===== config.mk =====
export PLATFORM = ihp-sg13g2
export DESIGN_NAME = cache_refill_ctrl
export DESIGN_NICKNAME = d
export VERILOG_FILES = /design/src/rtl/cache_pkg.sv /design/src/rtl/refill_word_ctr.sv /design/src/rtl/cache_refill_ctrl.sv
export SDC_FILE = /design/constraint.sdc
export NUM_CORES = 1
export LEC_CHECK = 0
export ABC_CLOCK_PERIOD_IN_PS = 1400
export BUFFER_PORTS_ARGS = -buffer_cell sg13g2_buf_1
export CORE_UTILIZATION = 33
export CTS_CLUSTER_SIZE = 7
export DETAILED_ROUTE_END_ITERATION = 16
export SLEW_MARGIN = 20
export SYNTH_ARGS = -nofsm -noshare
export SYNTH_HDL_FRONTEND = slang
export SYNTH_SLANG_ARGS = --single-unit

===== constraint.sdc =====
create_clock -name clk -period 1.4 [get_ports clk]
set_input_delay 0.14 -clock clk [delete_from_list [all_inputs] [get_ports clk]]
set_output_delay 0.14 -clock clk [all_outputs]
set_load 0.01 [all_outputs]

===== src/rtl/cache_pkg.sv =====
// Shared cache constants, refill FSM state type and address field helpers
// used by both the cache top and the refill controller.
package cache_pkg;

   localparam int ADDR_W     = 16;
   localparam int DATA_W     = 16;
   localparam int OFFSET_W   = 2;
   localparam int INDEX_W    = 4;
   localparam int TAG_W      = ADDR_W - INDEX_W - OFFSET_W;
   localparam int LINE_WORDS = 2 ** OFFSET_W;

   typedef enum logic [1:0] {
      IDLE,
      FETCH,
      FLUSH,
      COMMIT
   } refill_state_t;

   function automatic logic [TAG_W-1:0] addr_tag(input logic [ADDR_W-1:0] addr);
      return addr[ADDR_W-1 -: TAG_W];
   endfunction

   function automatic logic [INDEX_W-1:0] addr_index(input logic [ADDR_W-1:0] addr);
      return addr[OFFSET_W +: INDEX_W];
   endfunction

   function automatic logic [OFFSET_W-1:0] addr_offset(input logic [ADDR_W-1:0] addr);
      return addr[OFFSET_W-1:0];
   endfunction

endpackage


===== src/rtl/refill_word_ctr.sv =====
// Word slot counter for a line refill: starts at the critical word, wraps
// around the line, and counts accepted words so the FSM knows when the line is full.
module refill_word_ctr
   import cache_pkg::*;
(
   input  logic                clk,
   input  logic                rst,
   input  logic                load,
   input  logic [OFFSET_W-1:0] offset,
   input  logic                inc,
   output logic [OFFSET_W-1:0] word,
   output logic                first,
   output logic                last
);

   logic [OFFSET_W-1:0] count;

   // The slot wraps naturally at the line boundary since it is exactly OFFSET_W bits wide.
   always_ff @(posedge clk) begin
      if (!rst) begin
         word  <= '0;
         count <= '0;
      end else if (load) begin
         word  <= offset;
         count <= '0;
      end else if (inc) begin
         word  <= word + 1'b1;
         count <= count + 1'b1;
      end
   end

   assign first = (count == '0);
   assign last  = (count == OFFSET_W'(LINE_WORDS - 1));

endmodule


===== src/rtl/cache_refill_ctrl.sv =====
// Miss refill engine: fetches a line critical-word-first, writes it into the
// victim way through a registered fill stage, then commits tag and valid.
module cache_refill_ctrl
   import cache_pkg::*;
(
   input  logic                clk,
   input  logic                rst,
   input  logic                miss_valid,
   input  logic [ADDR_W-1:0]   miss_addr,
   input  logic                miss_way,
   output logic                miss_ready,
   output logic                mem_req,
   output logic [ADDR_W-1:0]   mem_addr,
   input  logic                mem_ack,
   input  logic [DATA_W-1:0]   mem_rdata,
   output logic                fill_we,
   output logic                fill_way,
   output logic [INDEX_W-1:0]  fill_index,
   output logic [OFFSET_W-1:0] fill_word,
   output logic [DATA_W-1:0]   fill_data,
   output logic                crit_valid,
   output logic                tag_we,
   output logic [TAG_W-1:0]    tag_value,
   output logic                done
);

   refill_state_t state, next_state;

   logic [TAG_W-1:0]    tag_q;
   logic [INDEX_W-1:0]  index_q;
   logic                way_q;
   logic [OFFSET_W-1:0] ctr_word;
   logic                ctr_first;
   logic                ctr_last;
   logic                accept;
   logic                take;

   assign accept = (state == IDLE) && miss_valid;
   assign take   = (state == FETCH) && mem_ack;

   refill_word_ctr u_word_ctr (
      .clk    (clk),
      .rst    (rst),
      .load   (accept),
      .offset (addr_offset(miss_addr)),
      .inc    (take),
      .word   (ctr_word),
      .first  (ctr_first),
      .last   (ctr_last)
   );

   always_ff @(posedge clk) begin
      if (!rst) begin
         state <= IDLE;
      end else begin
         state <= next_state;
      end
   end

   always_comb begin
      next_state = state;
      miss_ready = 1'b0;
      mem_req    = 1'b0;
      mem_addr   = '0;
      tag_we     = 1'b0;
      tag_value  = '0;
      done       = 1'b0;
      case (state)
         IDLE: begin
            miss_ready = 1'b1;
            if (miss_valid) begin
               next_state = FETCH;
            end
         end
         FETCH: begin
            mem_req  = 1'b1;
            mem_addr = {tag_q, index_q, ctr_word};
            if (mem_ack && ctr_last) begin
               next_state = FLUSH;
            end
         end
         FLUSH: begin
            next_state = COMMIT;
         end
         COMMIT: begin
            tag_we     = 1'b1;
            tag_value  = tag_q;
            done       = 1'b1;
            next_state = IDLE;
         end
         default: begin
            next_state = IDLE;
         end
      endcase
   end

   // Way and line are frozen at accept so the fill target cannot drift mid-refill.
   always_ff @(posedge clk) begin
      if (!rst) begin
         tag_q   <= '0;
         index_q <= '0;
         way_q   <= 1'b0;
      end else if (accept) begin
         tag_q   <= addr_tag(miss_addr);
         index_q <= addr_index(miss_addr);
         way_q   <= miss_way;
      end
   end

   always_ff @(posedge clk) begin
      if (!rst) begin
         fill_we    <= 1'b0;
         crit_valid <= 1'b0;
         fill_word  <= '0;
         fill_data  <= '0;
      end else begin
         fill_we    <= take;
         crit_valid <= take && ctr_first;
         if (take) begin
            fill_word <= ctr_word;
            fill_data <= mem_rdata;
         end
      end
   end

   assign fill_way   = way_q;
   assign fill_index = index_q;

endmodule

==> impl_summary.log, run 1 <==
[metrics] worst setup timing slack at the placement stage: 0.319 ns
[metrics] share of power burned in registers: 69.3%
[metrics] Comb power frac: 8.5%
[metrics] flip-flop and latch count after synthesis: between 40 and 50
[metrics] Die X-Extent: 139 µm
[metrics] cell internal pwr: 1.98 mW
[metrics] maximum number of pins on one net before global-route repair: 9
[metrics] Clk pin slew, worst setup/hold paths: about 0.05 ns
[metrics] sequence of cells on the critical path: nor2b_2 > buf_1 > buf_2 > and2_1 > buf_1
[metrics] top cell type by total area after synthesis: sg13g2_dfrbpq_1
[metrics] initial antenna violation count: 0
[metrics] clock buffer depth: 2
[metrics] data arrival time of the critical path: 1.12 ns
[metrics] power density over the cells: 516 mW/mm²
[metrics] Mapped Avg Cell Area: 16.8 µm²
[metrics] Worst setup EP type: output port
[metrics] most used cell, CP: sg13g2_buf_1
[metrics] number of violations reported at the end of detailed-routing iteration 0: 118
[metrics] remaining antenna violation count: 0
[metrics] wire length per cell after detailed routing: around 22 µm
[metrics] total core area: 0.0106 mm²
[metrics] number of max-fanout violations in the final report: 0
[metrics] largest cells by area after synthesis: sg13g2_dfrbpq_1 (56%), sg13g2_a21oi_1 (9.4%), sg13g2_nand3_1 (8.9%), sg13g2_nand2_1 (7.5%), sg13g2_and2_1 (6.9%)
[metrics] Synthesis Warnings: 1
[metrics] Cells after Synth: about 210
[metrics] Tapcell Cnt: 0
[metrics] global-route usage over all layers: 5.85%
[metrics] sequential-to-total area share from yosys stat: 56.2%
[metrics] latest clock arrival within the worst-skew pair: 0.22 ns
[metrics] combinational family with the most area after synthesis: simple AND/OR/NAND/NOR gates
[metrics] HPWL after detailed placement: 6.52 mm
[metrics] pins over their slew limit: 0
[metrics] Synth Cell Area: 0.00357 mm²
[metrics] Crit Path Class: flop to output port
[metrics] effective utilization at floorplan: approximately a third
[metrics] post-synthesis simple-gate area fraction: between 20% and 30%
[metrics] total instance count after detailed placement: 352
[metrics] Net Switching: 0.433 mW
[metrics] Clock Skew: 0.00765 ns
[metrics] count of nets after finishing: 400
[metrics] Achievable Freq: 795 MHz
[metrics] quantity of I/O buffers inserted on ports: 91
[metrics] global-route wire length before repair: ~13 mm
[metrics] Worst path slowest cell: sg13g2_dfrbpq_1
[metrics] Synth top area share: 56.2%
[metrics] global placement routability congestion: 0.552
[metrics] Tightest Hold Check Type: input pin to flop
[metrics] quantity of hold-fixing buffers added after cts: 0
[metrics] number of resized instances in the post-cts repair step: 0
[metrics] global-route congestion overflow total: 0
[metrics] slew of the pin with the lowest slew margin: 0.199 ns
[metrics] Main synth FF type: sg13g2_dfrbpq_1
[metrics] reported max-cap violation count: 0
[metrics] Top-Level Pins: 92
[metrics] total chip power: between 2 and 2.5 mW
[metrics] die height: 139 µm
[metrics] overall die area: 0.0193 mm²
[metrics] crit share post-route: 89.9%
[metrics] share of cell area taken by muxes after synthesis: 0%
[metrics] Max rail drop VDD: 4260 µV
[metrics] final core area utilization: 44.2%
[metrics] number of hold-slack violations in the final timing report: 0
[metrics] Distinct cells, synth: 19
[metrics] share of layout cells above drive strength 1: ~4.6%
[metrics] setup total negative slack: 0 ns
[metrics] vias in the first global route: 1894
[metrics] most common cell in the netlist: sg13g2_dfrbpq_1
[metrics] peak per-stage delay on the critical path: 0.22 ns
[metrics] H-tree depth: 3
[metrics] final setup violation count: 0
[metrics] worst slew margin relative to its limit: 92.1%
[metrics] largest fanout on the critical path: 8
[metrics] Total Routed Length: 7.95 mm
[metrics] Clock power frac: roughly 22%
[metrics] placement row count: 27
[metrics] area fraction in compound gates after synthesis: 10.2%
[metrics] diodes inserted: 0
[metrics] P&R area growth vs syn: 30.9%
[metrics] clock tree from TritonCTS: built
[metrics] first-pass detailed-route iteration total: 4
[metrics] run status: complete, no violations
[metrics] switching share of power: 17.9%
[metrics] xor/xnor cell area share of the yosys netlist: 1.63%
[metrics] Worst Setup Slack, final: 0.142 ns
[metrics] cell types with the highest counts after synthesis: sg13g2_dfrbpq_1 (41), sg13g2_a21oi_1 (37), sg13g2_nand2_1 (37)
[metrics] unrepaired setup endpoints after global routing: false
[metrics] clock root buffer: sg13g2_buf_4
[metrics] via count normalized by instance count: approximately 4.9
[metrics] residual DRC count: 0
[metrics] final critical delay including setup and external delays: 1.26 ns
[metrics] vias after detailed routing: between 1500 and 2000
[metrics] Pleak: 374 nW
[metrics] # clock sinks: 41
[metrics] launching element type of the critical path: flop
[metrics] Num CTS Buffers: 9
[metrics] Worst EP required: around 1.3 ns
[metrics] number of buffers inserted by post-CTS setup repair: 0
[metrics] final cell count without fillers: 368
## per-stage QoR
| stage | hold slack (ns) | instance area, µm² |
|---|---|---|
| 2_1_floorplan | 0.227 | 3860 |
| 3_3_place_gp | 0.286 | 4500 |
| 4_1_cts | 0.0706 | 4670 |
| 5_1_grt | 0.0678 | 4680 |
| 6_report | 0.0824 | 4680 |
| 3_5_place_dp | 0.288 | 4500 |
## critical path, delay by kind of cell, from the launching register on
kind	cells	cell delay, ns
buffers and inverters	3	0.42
and+or+nand+nor	2	0.26
DFF	1	0.22
## worst paths after layout
check	end	slack [ns]	cells after the start	startpoint
setup / recovery	mem_addr[9]	0.14	5	state[0]
hold / removal	tag_q[8]	0.08	3	miss_addr[14]
setup reg to reg	tag_q[2]	0.37	5	state[1]
hold reg to reg	fill_data[8]	0.30	2	fill_data[8]
## cell type report
type                       instances  area [µm²]
timing repair buffer             117         856
clock inverter                     7        38.1
multi-input combinational        151        1330
sequential                        41        2010
fill                             707        5910
tie                               41         298
clock buffer                       9         131
inverter                           2        10.9
## cell families (layout without fill, tap and decap cells)
family / count (synthesis) / in the layout
buffers and inverters: 20 / 135
AOI/OAI and AO/OA: 40 / 40
and+or+nand+nor: 107 / 107
other: 1 / 41
DFF: 41 / 41
xor gates and xnor gates: 4 / 4
## flip-flops by register name (all words and copies together) (netlist names)
register / cells
u_word_ctr.word: 2
tag_q: 10
u_word_ctr.count: 2
fill_word: 2
crit_valid: 1
fill_index: 4
fill_data: 16
state: 2
fill_way: 1
fill_we: 1
## power groups by stage
stage,logic [mW],registers (mW),clock network (mW)
final,0.206,1.67,0.534
after global routing,0.234,1.68,0.611
after CTS,0.207,1.67,0.556
after detailed placement,0.206,1.69,0
after global placement,0.203,1.69,0
after floorplan,0.131,1.69,0
## cells in the final DEF, fill, tap and decap left out
| master | count |
|---|---|
| sg13g2_buf_1 | 113 |
| sg13g2_dfrbpq_1 | 41 |
| sg13g2_tiehi | 41 |
| sg13g2_nand2_1 | 37 |
| sg13g2_a21oi_1 | 37 |
| sg13g2_nand3_1 | 35 |
| sg13g2_and2_1 | 27 |
| sg13g2_inv_1 | 9 |
| sg13g2_buf_4 | 9 |
| sg13g2_xor2_1 | 4 |
| sg13g2_buf_2 | 4 |
| sg13g2_o21ai_1 | 3 |
| sg13g2_nor2_2 | 2 |
| sg13g2_nor2_1 | 2 |
| sg13g2_nor2b_2 | 1 |
| sg13g2_nand4_1 | 1 |
| sg13g2_nand2_2 | 1 |
| sg13g2_nor4_1 | 1 |
## layer usage
layer / GRT usage, % / routed length [µm] / vias up
Metal5: 0 / 0 / -
Metal4: 0 / 52 / 0
Metal3: 9.53 / 3750 / 12
Metal2: 14.4 / 4150 / 770
Metal1: - / - / 1008
Note: power is estimated with default switching activity, not from simulation.
==> inputs of run 2 (changes only) <==
Settings changed: ABC_CLOCK_PERIOD_IN_PS 1400 to 1200, SLEW_MARGIN 20 to not set.
Clock period 1.4 ns to 1.2 ns, I/O delays scaled along.
==> run 2 against run 1 <==
  * Register-to-register slack worse by 0.20 ns
  * Non-clock buffer count up 4
  * Via count up 1.3%
  * Setup slack worse by 0.058 ns
  * Core utilization up 0.36 points
  * Die area unchanged
  * Total power up 16%
  * Clock power up 13%
  * Combinational power up 19%
  * Count of clock-buffer cells in the layout unchanged
  * Final area up 0.81%
  * Sequential power up 17%
  * Critical path type unchanged
  * Highest routed layer unchanged
==> impl_summary.log, run 2 (synthesis gave the netlist of run 1 again) <==
[metrics] run status: complete, no violations
[metrics] fill cell count: 699 (-1.1%)
[metrics] Tightest Hold Check Type: input pin to flop
[metrics] most common cell after layout, fill and taps aside: sg13g2_buf_1
[metrics] # clock sinks: 41 (unchanged)
[metrics] unrepaired setup endpoints after global routing: true
[metrics] clock tree from TritonCTS: built
[metrics] total chip power: 2.80 mW (+16%)
[metrics] number of violations reported at the end of detailed-routing iteration 0: 63 (-47%)
[metrics] number of hold-slack violations in the final timing report: 0 (unchanged)
[metrics] H-tree depth: 3 (unchanged)
[metrics] clock root buffer: sg13g2_buf_4
[metrics] final critical delay including setup and external delays: roughly 1.1 ns
[metrics] Total Routed Length: 7.85 mm (-1.3%)
[metrics] launching element type of the critical path: flop
[metrics] remaining antenna violation count: 0 (unchanged)
[metrics] Max rail drop VDD: 9080 µV (+110%)
[metrics] global placement routability congestion: 0.565 (+2.5%)
[metrics] Worst Setup Slack, final: 0.0836 ns (-0.0580 ns)
[metrics] P&R area growth vs syn: 31.9%
[metrics] total core area: 0.0106 mm² (unchanged)
[metrics] final core area utilization: 44.5% (+0.36 points)
[metrics] overall die area: 0.0193 mm² (unchanged)
[metrics] die height: 139 µm (unchanged)
[metrics] worst slew margin relative to its limit: 93.2% (+1.1 points)
[metrics] Worst EP required: 1.08 ns (-0.18 ns)
[metrics] Num CTS Buffers: 9 (unchanged)
[metrics] power density over the cells: 594 mW/mm² (+15%)
[metrics] clock buffer depth: 2 (unchanged)
[metrics] via count normalized by instance count: 4.87 (+0.20%)
[metrics] quantity of I/O buffers inserted on ports: 91 (unchanged)
[metrics] Achievable Freq: 896 MHz
[metrics] Pleak: 373 nW (-0.20%)
[metrics] placement row count: 27 (unchanged)
[metrics] latest clock arrival within the worst-skew pair: 0.22 ns (about the same)
[metrics] vias after detailed routing: 1813 (+1.3%)
[metrics] Top reg by flops: fill_data
[metrics] reported max-cap violation count: 0 (unchanged)
[metrics] data arrival time of the critical path: 1.00 ns (-0.12 ns)
[metrics] worst setup timing slack at the placement stage: 0.172 ns (-0.147 ns)
[metrics] vias in the first global route: 1980 (+4.5%)
[metrics] maximum number of pins on one net before global-route repair: 9 (unchanged)
[metrics] leading cell types in the layout, fill and taps excluded: sg13g2_buf_1 (113), sg13g2_dfrbpq_1 (41), sg13g2_tiehi (41)
[metrics] wl on Metal2: 4.04 mm (-2.7%)
[metrics] diodes inserted: 0 (unchanged)
[metrics] residual DRC count: 0 (unchanged)
[metrics] wire length per cell after detailed routing: 21.1 µm (-2.4%)
[metrics] Top-Level Pins: 92 (unchanged)
[metrics] Crit Path Class: flop to output port
[metrics] largest fanout on the critical path: 8 (unchanged)
[metrics] count of nets after finishing: 404 (+1.0%)
[metrics] Die X-Extent: 139 µm (unchanged)
[metrics] WL Metal4: 25 µm (-52%)
[metrics] first-pass detailed-route iteration total: 4 (unchanged)
[metrics] Clk pin slew, worst setup/hold paths: 0.04 ns (about the same)
[metrics] share of layout cells above drive strength 1: 5.91% (+1.3 points)
[metrics] pins over their slew limit: 0 (unchanged)
[metrics] Clock Skew: 0.00232 ns (-0.00533 ns)
[metrics] global-route wire length before repair: 12.5 mm (-0.18%)
[metrics] final setup violation count: 0 (unchanged)
[metrics] slew of the pin with the lowest slew margin: 0.171 ns (-0.0281 ns)
[metrics] Worst setup EP type: output port
[metrics] Detail Route Metal3 WL: 3.79 mm (+0.93%)
[metrics] HPWL after detailed placement: 6.52 mm (about the same)
[metrics] number of max-fanout violations in the final report: 0 (unchanged)
[metrics] Reg2Reg Setup Slack: 0.17 ns (-0.20 ns)
[metrics] initial antenna violation count: 0 (unchanged)
[metrics] global-route congestion overflow total: 0 (unchanged)
[metrics] global-route usage over all layers: 5.80% (-0.047 points)
[metrics] number of flip-flops in the largest register: 16 (unchanged)
[metrics] effective utilization at floorplan: 33.8% (unchanged)
[metrics] crit share post-route: 93.0%
[metrics] Tapcell Cnt: 0 (unchanged)
==> run 2: path summary, 6_finish.rpt <==
check | startpoint | end | cells after the start
worst max-delay path | state[0] | mem_addr[9] | 5
worst max register to register | state[0] | fill_data[7] | 6
worst min-delay path | mem_rdata[1] | fill_data[1] | 3
worst min register to register | fill_data[1] | fill_data[1] | 2
==> run 2: what timing repair did <==
action	4_1_cts	5_1_grt
hold buffers	0	0
resized for setup	0	6
endpoints found under the setup margin	3	17
pin swaps	0	0
gates cloned	0	0
setup buffers	2	0
==> run 2: final cells by class <==
type                            count  area, µm²  area share (%)
Clock buffer                        9        131            2.77
Clock inverter                      7       38.1           0.808
Inverter                            2       10.9           0.231
Multi-Input combinational cell    151       1340            28.3
Sequential cell                    41       2010            42.6
Tie cell                           41        298            6.31
Timing Repair Buffer              121        893            18.9
==> run 2: routing by layer <==
layer / global-route usage (%) / share of wire [%]
Metal2: 13.7 / 51
Metal3: 9.92 / 48
Metal4: 0 / 0.32
Metal5: 0 / 0
==> run 2: critical path: stages, from the launching register on <==
cell and delay (ns):
sg13g2_dfrbpq_1 0.21, sg13g2_nor2b_2 0.14, sg13g2_buf_1 0.10, sg13g2_buf_2 0.13
sg13g2_and2_1 0.11, sg13g2_buf_1 0.09
==> run 2: report_power, final <==
| group | switching, mW | internal (mW) |
|---|---|---|
| logic | 0.150 | 0.0945 |
| clock network | 0.312 | 0.293 |
| registers | 0.0260 | 1.93 |
==> run 2: per-stage QoR <==
stage	instances	setup TNS (ns)	cell area, µm²	hold WS [ns]
2_1_floorplan	253	0	3860	0.207
3_3_place_gp	354	0	4520	0.284
3_5_place_dp	354	0	4520	0.289
4_1_cts	372	0	4700	0.0485
5_1_grt	372	-0.0411	4710	0.0469
6_report	372	0	4710	0.0593
==> inputs of run 3 (changes only) <==
Settings changed: CTS_BUF_LIST set to sg13g2_buf_16.
==> run 3 against run 2 <==
  * Combinational power barely moved
  * Count of clock-buffer cells in the layout did not move
  * Worst hold slack improved by 0.068 ns
  * Clock skew barely moved
  * Sequential share of layout area fell by 2.3 points
  * Routed wire length fell by 0.41%
  * Total power rose by 34%
  * Critical path depth did not move
  * Cell count did not move
  * Final area rose by 5.7%
  * Critical path type unchanged
  * Largest power group unchanged
==> impl_summary.log, run 3 (synthesis gave the netlist of run 1 again) <==
[metrics] clock buffer depth: 2 (unchanged)
[metrics] Max rail drop VDD: 23000 µV (+150%)
[metrics] number of flip-flops in the largest register: 16 (unchanged)
[metrics] Clk pin slew, worst setup/hold paths: 0.02 ns (-0.02 ns)
[metrics] total core area: 0.0106 mm² (unchanged)
[metrics] vias in the first global route: 1974 (-0.30%)
[metrics] effective utilization at floorplan: 33.8% (unchanged)
[metrics] Tightest Hold Check Type: input pin to flop
[metrics] latest clock arrival within the worst-skew pair: 0.16 ns (-0.06 ns)
[metrics] global-route congestion overflow total: 0 (unchanged)
[metrics] area of all placed cells without fillers: 0.00498 mm² (+5.7%)
[metrics] P&R area growth vs syn: 39.4%
[metrics] Crit Path Class: flop to output port
[metrics] clock root buffer: sg13g2_buf_16
[metrics] vias after detailed routing: 1807 (-0.33%)
[metrics] FF-to-FF Start: state[0]
[metrics] clock tree from TritonCTS: built
[metrics] global-route wire length before repair: 12.5 mm (about the same)
[metrics] H-tree depth: 3 (unchanged)
[metrics] reported max-cap violation count: 0 (unchanged)
[metrics] Clock power frac: 41.2% (+20 points)
[metrics] Top reg by flops: fill_data
[metrics] initial antenna violation count: 0 (unchanged)
[metrics] Worst EP required: 1.08 ns (about the same)
[metrics] crit share post-route: 91.4% (-1.6 points)
[metrics] number of max-fanout violations in the final report: 0 (unchanged)
[metrics] Net Switching: 0.615 mW (+26%)
[metrics] residual DRC count: 0 (unchanged)
[metrics] HPWL after detailed placement: 6.52 mm (unchanged)
[metrics] most common cell after layout, fill and taps aside: sg13g2_buf_1
[metrics] total chip power: 3.75 mW (+34%)
[metrics] data arrival time of the critical path: 0.98 ns (-0.02 ns)
[metrics] Pleak: 367 nW (-1.6%)
[metrics] switching share of power: 16.4% (-1.0 points)
[metrics] count of nets after finishing: 404 (unchanged)
[metrics] leading cell types in the layout, fill and taps excluded: sg13g2_buf_1 (118), sg13g2_dfrbpq_1 (41), sg13g2_tiehi (41)
[metrics] final critical delay including setup and external delays: 1.10 ns (-0.0197 ns)
[metrics] unrepaired setup endpoints after global routing: false
[metrics] placement row count: 27 (unchanged)
[metrics] hold path startpoint: mem_rdata[1]
[metrics] slew of the pin with the lowest slew margin: 0.168 ns (-0.00248 ns)
[metrics] setup total negative slack: 0 ns (unchanged)
[metrics] Tapcell Cnt: 0 (unchanged)
[metrics] fill cell count: 668 (-4.4%)
[metrics] Achievable Freq: 912 MHz (+1.8%)
[metrics] Total Routed Length: 7.82 mm (-0.41%)
[metrics] Reg2Reg Setup Slack: 0.17 ns (about the same)
[metrics] share of power burned in registers: 52.3% (-17 points)
[metrics] diodes inserted: 0 (unchanged)
[metrics] maximum number of pins on one net before global-route repair: 9 (unchanged)
[metrics] Clock Skew: 0.00202 ns (-0.000300 ns)
[metrics] worst setup timing slack at the placement stage: 0.172 ns (unchanged)
[metrics] Worst Setup Slack, final: 0.103 ns (+0.0197 ns)
[metrics] remaining antenna violation count: 0 (unchanged)
[metrics] largest fanout on the critical path: 7 (-1)
[metrics] Num CTS Buffers: 9 (unchanged)
[metrics] quantity of I/O buffers inserted on ports: 91 (unchanged)
[metrics] overall die area: 0.0193 mm² (unchanged)
[metrics] launching element type of the critical path: flop
[metrics] worst hold-check slack: 0.127 ns (+0.0678 ns)
[metrics] power density over the cells: 753 mW/mm² (+27%)
[metrics] number of violations reported at the end of detailed-routing iteration 0: 52 (-17%)
[metrics] number of hold-slack violations in the final timing report: 0 (unchanged)
[metrics] Comb power frac: 6.4% (-2.3 points)
[metrics] worst slew margin relative to its limit: 93.3% (+0.099 points)
[metrics] cell internal pwr: 3.13 mW (+35%)
[metrics] Worst setup EP type: output port
[metrics] # clock sinks: 41 (unchanged)
[metrics] share of layout cells above drive strength 1: 4.30% (-1.6 points)
[metrics] wire length per cell after detailed routing: 21.0 µm (-0.41%)
[metrics] source of the critical timing path: state[0]
[metrics] first-pass detailed-route iteration total: 4 (unchanged)
[metrics] Top-Level Pins: 92 (unchanged)
[metrics] final setup violation count: 0 (unchanged)
[metrics] pins over their slew limit: 0 (unchanged)
[metrics] global-route usage over all layers: 5.82% (+0.016 points)
[metrics] dpl cell area: 0.00452 mm² (unchanged)
[metrics] global placement routability congestion: 0.565 (unchanged)
[metrics] via count normalized by instance count: 4.86 (-0.33%)
[metrics] Die X-Extent: 139 µm (unchanged)
[metrics] die height: 139 µm (unchanged)
[metrics] run status: complete, no violations
==> run 3: cell types whose count changed in the layout (fill, tap and decap cells not counted) <==
cell           before  now
sg13g2_buf_16       0    9
sg13g2_buf_4        9    0
sg13g2_buf_1      113  118
sg13g2_buf_2        8    3
sg13g2_and2_1      26   27
sg13g2_and2_2       1    0
==> run 3: area by class of cell <==
cell class | instances | area (µm²) | share of cell area, %
tie cells | 41 | 298 | 5.97
multi-input cells | 151 | 1330 | 26.8
flip-flops and latches | 41 | 2010 | 40.3
clock inverters | 7 | 38.1 | 0.765
repair buffers | 121 | 884 | 17.7
inverters | 2 | 10.9 | 0.219
clock buffers | 9 | 408 | 8.20
==> run 3: timing repair <==
| item | in CTS | in global routing |
|---|---|---|
| setup buffers | 2 | 0 |
| endpoints found under the setup margin | 3 | 0 |
| hold buffers | 0 | 0 |
| resized for setup | 0 | 0 |
==> run 3: metrics by stage <==
stage                     cells  util (%)
after detailed placement    354      42.7
after CTS                   372      47.1
after global placement      354      42.7
final                       372      47.1
after floorplan             253         -
after global routing        372      47.1
==> run 3: final timing paths <==
| check | end | depth (start not counted) |
|---|---|---|
| hold reg to reg | fill_data[1] | 2 |
| setup reg to reg | fill_data[7] | 6 |
| setup / recovery | mem_addr[0] | 5 |
| hold / removal | fill_data[1] | 3 |
==> run 3: worst max-delay path: stages, from the launching register on <==
cell and delay [ns]:
sg13g2_dfrbpq_1 0.20, sg13g2_nor2b_2 0.13, sg13g2_buf_1 0.12, sg13g2_buf_1 0.16, sg13g2_and2_1 0.11, sg13g2_buf_1 0.09
==> run 3: layer usage <==
layer	vias to the layer above	wire length, µm	track usage [%]
Metal1	1017	-	-
Metal2	778	3980	13.8
Metal3	12	3800	9.90
Metal4	0	41	0
Metal5	-	0	0
==> run 3: power groups by stage <==
stage	Sequential (mW)	Combinational [mW]	Clock, mW
finish	1.96	0.242	1.55
global route	1.97	0.278	1.64
CTS	1.96	0.245	1.58
detailed placement	1.98	0.241	0
global placement	1.98	0.239	0
floorplan	1.98	0.153	0
